$ cat src/rtl/key_event_filter_if.sv
// Key-filter port bundle: raw buttons in, debounced levels and one-hot key events out.
// fsm_state mirrors the auto-repeat FSM for observation only.
interface key_event_filter_if;
    logic [4:0] button_in;
    logic [4:0] button_out;
    logic [4:0] button_level;
    logic       repeat_active;
    logic [1:0] fsm_state;

    modport slave (
        input  button_in,
        output button_out,
        output button_level,
        output repeat_active,
        output fsm_state
    );

    modport master (
        output button_in,
        input  button_out,
        input  button_level,
        input  repeat_active,
        input  fsm_state
    );
endinterface

$ cat src/rtl/key_event_filter.sv
// Synchronise, debounce and arbitrate five push-buttons into one-hot single-cycle
// key pulses, with press-and-hold auto-repeat for keys selected by REPEAT_MASK.
module key_event_filter #(
    parameter int         DEBOUNCE_CYCLES = 1000000,
    parameter int         HOLD_CYCLES     = 50000000,
    parameter int         REPEAT_CYCLES   = 10000000,
    parameter logic [4:0] REPEAT_MASK     = 5'b10010
) (
    input  logic              clk_sys,
    input  logic              rst,
    key_event_filter_if.slave kif
);
    localparam int MAX_AB = (DEBOUNCE_CYCLES > HOLD_CYCLES) ? DEBOUNCE_CYCLES : HOLD_CYCLES;
    localparam int MAX_P  = (MAX_AB > REPEAT_CYCLES) ? MAX_AB : REPEAT_CYCLES;
    localparam int CNT_W  = (MAX_P > 1) ? $clog2(MAX_P) : 1;

    localparam logic [CNT_W-1:0] DB_LAST   = CNT_W'(DEBOUNCE_CYCLES - 1);
    localparam logic [CNT_W-1:0] HOLD_LAST = CNT_W'(HOLD_CYCLES - 1);
    localparam logic [CNT_W-1:0] REP_LAST  = CNT_W'(REPEAT_CYCLES - 1);

    typedef enum logic [1:0] {
        ST_IDLE   = 2'd0,
        ST_HOLD   = 2'd1,
        ST_REPEAT = 2'd2
    } state_e;

    logic [4:0]       meta_q, sync_q;
    logic [4:0]       level_q, level_d, level_prev_q;
    logic [CNT_W-1:0] db_cnt_q [5];
    logic [CNT_W-1:0] db_cnt_d [5];

    state_e           state_q, state_d;
    logic [4:0]       key_sel_q, key_sel_d;
    logic [CNT_W-1:0] cnt_q, cnt_d;
    logic [4:0]       out_q, out_d;
    logic             repeat_active_q;
    logic [4:0]       press;
    logic [4:0]       winner;

    // A bit's counter runs only while the synchronised input disagrees with the
    // accepted level, so any agreeing sample restarts the stability window.
    always_comb begin
        level_d = level_q;
        for (int b = 0; b < 5; b++) begin
            db_cnt_d[b] = '0;
            if (sync_q[b] != level_q[b]) begin
                if (db_cnt_q[b] == DB_LAST) begin
                    level_d[b] = ~level_q[b];
                end else begin
                    db_cnt_d[b] = db_cnt_q[b] + CNT_W'(1);
                end
            end
        end
    end

    assign press = level_q & ~level_prev_q;

    // Simultaneous presses: MID > UP > DOWN > LEFT > RIGHT, losers dropped.
    always_comb begin
        winner = '0;
        if (press[2])      winner = 5'b00100;
        else if (press[4]) winner = 5'b10000;
        else if (press[1]) winner = 5'b00010;
        else if (press[3]) winner = 5'b01000;
        else if (press[0]) winner = 5'b00001;
    end

    always_comb begin
        state_d   = state_q;
        key_sel_d = key_sel_q;
        cnt_d     = cnt_q;
        out_d     = '0;
        if (winner != '0) begin
            // A fresh press pre-empts any hold/repeat in progress.
            out_d = winner;
            cnt_d = '0;
            if ((winner & REPEAT_MASK) != '0) begin
                key_sel_d = winner;
                state_d   = ST_HOLD;
            end else begin
                key_sel_d = '0;
                state_d   = ST_IDLE;
            end
        end else begin
            case (state_q)
                ST_IDLE: ;
                ST_HOLD: begin
                    if ((level_q & key_sel_q) == '0) begin
                        state_d = ST_IDLE;
                    end else if (cnt_q == HOLD_LAST) begin
                        out_d   = key_sel_q;
                        cnt_d   = '0;
                        state_d = ST_REPEAT;
                    end else begin
                        cnt_d = cnt_q + CNT_W'(1);
                    end
                end
                ST_REPEAT: begin
                    if ((level_q & key_sel_q) == '0) begin
                        state_d = ST_IDLE;
                    end else if (cnt_q == REP_LAST) begin
                        out_d = key_sel_q;
                        cnt_d = '0;
                    end else begin
                        cnt_d = cnt_q + CNT_W'(1);
                    end
                end
                default: state_d = ST_IDLE;
            endcase
        end
    end

    always_ff @(posedge clk_sys or posedge rst) begin
        if (rst) begin
            meta_q          <= '0;
            sync_q          <= '0;
            level_q         <= '0;
            level_prev_q    <= '0;
            for (int b = 0; b < 5; b++) db_cnt_q[b] <= '0;
            state_q         <= ST_IDLE;
            key_sel_q       <= '0;
            cnt_q           <= '0;
            out_q           <= '0;
            repeat_active_q <= 1'b0;
        end else begin
            meta_q          <= kif.button_in;
            sync_q          <= meta_q;
            level_q         <= level_d;
            level_prev_q    <= level_q;
            for (int b = 0; b < 5; b++) db_cnt_q[b] <= db_cnt_d[b];
            state_q         <= state_d;
            key_sel_q       <= key_sel_d;
            cnt_q           <= cnt_d;
            out_q           <= out_d;
            repeat_active_q <= (state_q == ST_REPEAT);
        end
    end

    assign kif.button_out    = out_q;
    assign kif.button_level  = level_q;
    assign kif.repeat_active = repeat_active_q;
    assign kif.fsm_state     = state_q;
endmodule

$ cat src/flat_wrapper.sv
// flat-port wrapper written by rule: the top's interface ports become plain ports
module key_event_filter_flat 
#(
    parameter int         DEBOUNCE_CYCLES = 1000000,
    parameter int         HOLD_CYCLES     = 50000000,
    parameter int         REPEAT_CYCLES   = 10000000,
    parameter logic [4:0] REPEAT_MASK     = 5'b10010
)
  (clk_sys, rst, kif_button_in, kif_button_out, kif_button_level, kif_repeat_active, kif_fsm_state);
  key_event_filter_if kif_i ();
  input  logic clk_sys;
  input  logic rst;
  input wire logic [$bits(kif_i.button_in)-1:0] kif_button_in;
  output wire logic [$bits(kif_i.button_out)-1:0] kif_button_out;
  output wire logic [$bits(kif_i.button_level)-1:0] kif_button_level;
  output wire logic [$bits(kif_i.repeat_active)-1:0] kif_repeat_active;
  output wire logic [$bits(kif_i.fsm_state)-1:0] kif_fsm_state;
  assign kif_i.button_in = kif_button_in;
  assign kif_button_out = kif_i.button_out;
  assign kif_button_level = kif_i.button_level;
  assign kif_repeat_active = kif_i.repeat_active;
  assign kif_fsm_state = kif_i.fsm_state;
  key_event_filter #(.DEBOUNCE_CYCLES(DEBOUNCE_CYCLES), .HOLD_CYCLES(HOLD_CYCLES), .REPEAT_CYCLES(REPEAT_CYCLES), .REPEAT_MASK(REPEAT_MASK)) u_core (.clk_sys(clk_sys), .rst(rst), .kif(kif_i));
endmodule
$ cat config.mk
export PLATFORM = ihp-sg13g2
export DESIGN_NAME = key_event_filter_flat
export DESIGN_NICKNAME = d
export VERILOG_FILES = /design/src/rtl/key_event_filter_if.sv /design/src/rtl/key_event_filter.sv /design/src/flat_wrapper.sv
export SDC_FILE = /design/constraint.sdc
export NUM_CORES = 1
export LEC_CHECK = 0
export BUFFER_PORTS_ARGS = -buffer_cell sg13g2_buf_2
export CAP_MARGIN = 30
export CORE_ASPECT_RATIO = 1.4
export CORE_MARGIN = 20
export CORE_UTILIZATION = 30
export CTS_CLUSTER_DIAMETER = 200
export CTS_CLUSTER_SIZE = 5
export DETAILED_ROUTE_END_ITERATION = 12
export PLACE_DENSITY = 0.54
export SLEW_MARGIN = 40
export SYNTH_ARGS = -nofsm -noshare
export SYNTH_HDL_FRONTEND = slang
export SYNTH_SLANG_ARGS = --single-unit
$ cat constraint.sdc
create_clock -name clk_sys -period 5.4 [get_ports clk_sys]
set_input_delay 0.54 -clock clk_sys [delete_from_list [all_inputs] [get_ports clk_sys]]
set_output_delay 0.54 -clock clk_sys [all_outputs]
set_load 0.01 [all_outputs]
==> flow_metrics.tcl <==
set metrics [dict create \
    std_cell_rows 72 \
    clk_pin_slew_worst_paths_ns 0.03 \
    seqCellArea_um2 9110 \
    stdcell_count 965 \
    finalSetupTns_ns 0 \
    first_pass_iters 4 \
    portBuffers 19 \
    cts_setup_buffers 0 \
    path_cells "and4_1, nand4_1, nor4_1, nand4_1, xor2_1, nor2_1" \
    fmax_mhz 594 \
    gr-total-overflow 0 \
    period_share_pct 31.2 \
    grt_pass1_vias 6201 \
    worstRegToRegCells 6 \
    cts_buffer_depth 3 \
    dp_cells 910 \
    setup_viol 0 \
    drc 0 \
    skew_ns 0.00496 \
    peakVddDrop_uv 3270 \
    chipHeight_um 315 \
    cts_resized 0 \
    grt_first_pass_wirelength_um 38200 \
    synth_largest_area_cell "dfrbpq_1" \
    drv_fanout 1 \
    cts-root-buf "buf_8" \
    syn_nets 904 \
    routed_wl_um 23300 \
    htreeDepth 5 \
    p_leak_nw 2300 \
    fin_ws_ns 3.72 \
    pre_cts_slack_ns 3.44 \
    failed_checks "max-fanout violations" \
    ant_nets 0 \
    grtUsageTotal_pct 4.31 \
    syn_avg_cell_area_um2 18.1 \
    wl_per_cell_um 24.1 \
    layout_common_cells "dfrbpq_1, nor2_1, xor2_1" \
    timing.rr.start "u_core.db_cnt_q[52]" \
    fill_cells 3406 \
    worstPathMaxFanout 6 \
    status "finished with violations" \
    finish.net_count 968 \
    reg2reg_to "u_core.db_cnt_q[77]" \
    final_common_cell "dfrbpq_1" \
    worstSetupPathType "reg2reg" \
    grt_max_degree 17 \
    nWellTaps 0 \
    num_io_pins 20 \
    slowest_delay_ns 0.40 \
    arrival_ns 1.94 \
    max-slew-margin-rel_pct 82.5 \
    metal3_length_um 8990 \
    min_period_ns 1.68 \
    rrSetupSlack_ns 3.72 \
    initial_core_util_pct 30.4 \
    synth_seq_cells 186 \
    hold_viol_final 0 \
    place.gp.congestion 0.465 \
    cp_common_cell "nand4_1" \
    netlist.area_leader.share_pct 56.2 \
    viasPerCell 6.18 \
    synth_ff_type "dfrbpq_1" \
    wl_metal2_um 14200 \
    netlist_area_um2 16200 \
    multi_input_area_um2 6560 \
    dieArea_um2 74500 \
    cp-endpoint "u_core.db_cnt_q[77]" \
    route.metal4.wl_um 100 \
    yosysUniqueCellTypes 30 \
    cp.required_ns 5.65 \
    power.total_mw 3.23 \
    syn-instance-count 897 \
    antenna_found_initial 0 \
    powerDensity_nw_per_um2 181 \
    cts_buffers 49 \
    ctsHoldBuffers 0 \
    dp_hpwl_um 17100 \
    cts_tree "done" \
    slowest_stage "nor4_1" \
    antennaDiodeCount 0 \
    drive_above_1_share_pct 7.56 \
    maxSlewViolCount 0 \
    crit_path_end_kind "flop" \
    fp.dieW_um 236 \
    vias 5962 \
    synthTopCellsByArea "dfrbpq_1, nor2_1, xor2_1" \
    clkLatencyLatePin_ns 0.38 \
    hold_path.class "reg2reg" \
    cts.sinks 186 \
    max-cap-violations 0 \
    drtIter0Drc 248 \
    grt_setup_unrepaired "no" \
    core_area_um2 53300 \
    crit_start "u_core.db_cnt_q[52]" \
    yosysWarnings 1 \
    worst_pin_slew_ns 0.438 \
    synthToLayoutAreaGrowth_pct 10.0 \
    cp-start-kind "flop" \
    yosysSeqAreaShare_pct 56.2 \
]
-- worst min-delay path by stage --
stage	end	depth (start not counted)	from	slack [ns]
floorplan	u_core.sync_q[0]	0	u_core.meta_q[0]	0.18
global placement	u_core.sync_q[2]	0	u_core.meta_q[2]	0.19
detailed placement	u_core.sync_q[3]	0	u_core.meta_q[3]	0.19
CTS	u_core.sync_q[0]	0	u_core.meta_q[0]	0.19
global route	u_core.sync_q[0]	0	u_core.meta_q[0]	0.19
finish	u_core.sync_q[0]	0	u_core.meta_q[0]	0.19
-- metal layers --
| metal | part of all wire, % | track usage [%] | vias up |
|---|---|---|---|
| Metal5 | 0 | 0 | - |
| Metal4 | 0.43 | 0 | 0 |
| Metal3 | 39 | 6.21 | 24 |
| Metal2 | 61 | 11.6 | 2662 |
| Metal1 | - | - | 3276 |
-- synth_stat cells (8+ instances only) --
cell	n
inv_1	22
o21ai_1	9
buf_1	46
nand3_1	39
nor4_1	26
and3_1	10
nor2_1	178
nand2_1	62
and4_1	15
and2_1	18
dfrbpq_1	186
xnor2_1	69
nand4_1	49
nand2b_1	12
xor2_1	80
a21o_1	8
nor3_1	24
-- critical path: cells and delay by family, from the launching register on --
kind / cells / cell delay [ns]
DFF: 1 / 0.24
and+or+nand+nor: 5 / 1.19
xor gates and xnor gates: 1 / 0.13
-- through the flow --
stage          hold WS [ns]  util (%)  cell area, um2
5_1_grt               0.189      33.5           17800
2_1_floorplan         0.184         -           16200
3_3_place_gp          0.185      30.6           16300
4_1_cts               0.189      33.5           17800
3_5_place_dp          0.187      30.6           16300
6_report              0.190      33.5           17800
-- area by class of cell --
class	instances	area share, %
timing repair buffer	65	2.84
inverter	22	0.671
multi-input combinational	637	36.8
clock inverter	6	0.183
sequential	186	51.1
clock buffer	49	8.43
-- flip-flops by register name (all words and copies together) (netlist names) --
signal / cells
u_core.kif.button_level: 5
u_core.meta_q: 5
u_core.kif.repeat_active: 1
u_core.cnt_q: 26
u_core.db_cnt_q: 130
u_core.sync_q: 5
u_core.key_sel_q: 2
u_core.kif.fsm_state: 2
u_core.kif.button_out: 5
u_core.level_prev_q: 5
-- kinds of logic after synthesis --
kind of cell / Yosys count / synth area share (%)
AND/OR/NAND/NOR: 457 / 24.9
flip-flops: 186 / 56.2
XOR/XNOR: 149 / 13.3
buffers and inverters: 74 / 3.31
AO/OA/AOI/OAI: 26 / 1.69
multiplexers: 5 / 0.560
-- where the power goes --
group,total [mW],switching (mW),internal [mW]
registers,1.88,0.00721,1.88
logic,0.0415,0.0302,0.0112
clock network,1.31,0.424,0.882
total,3.23,0.461,2.77
(Power assumes the default switching activity.)
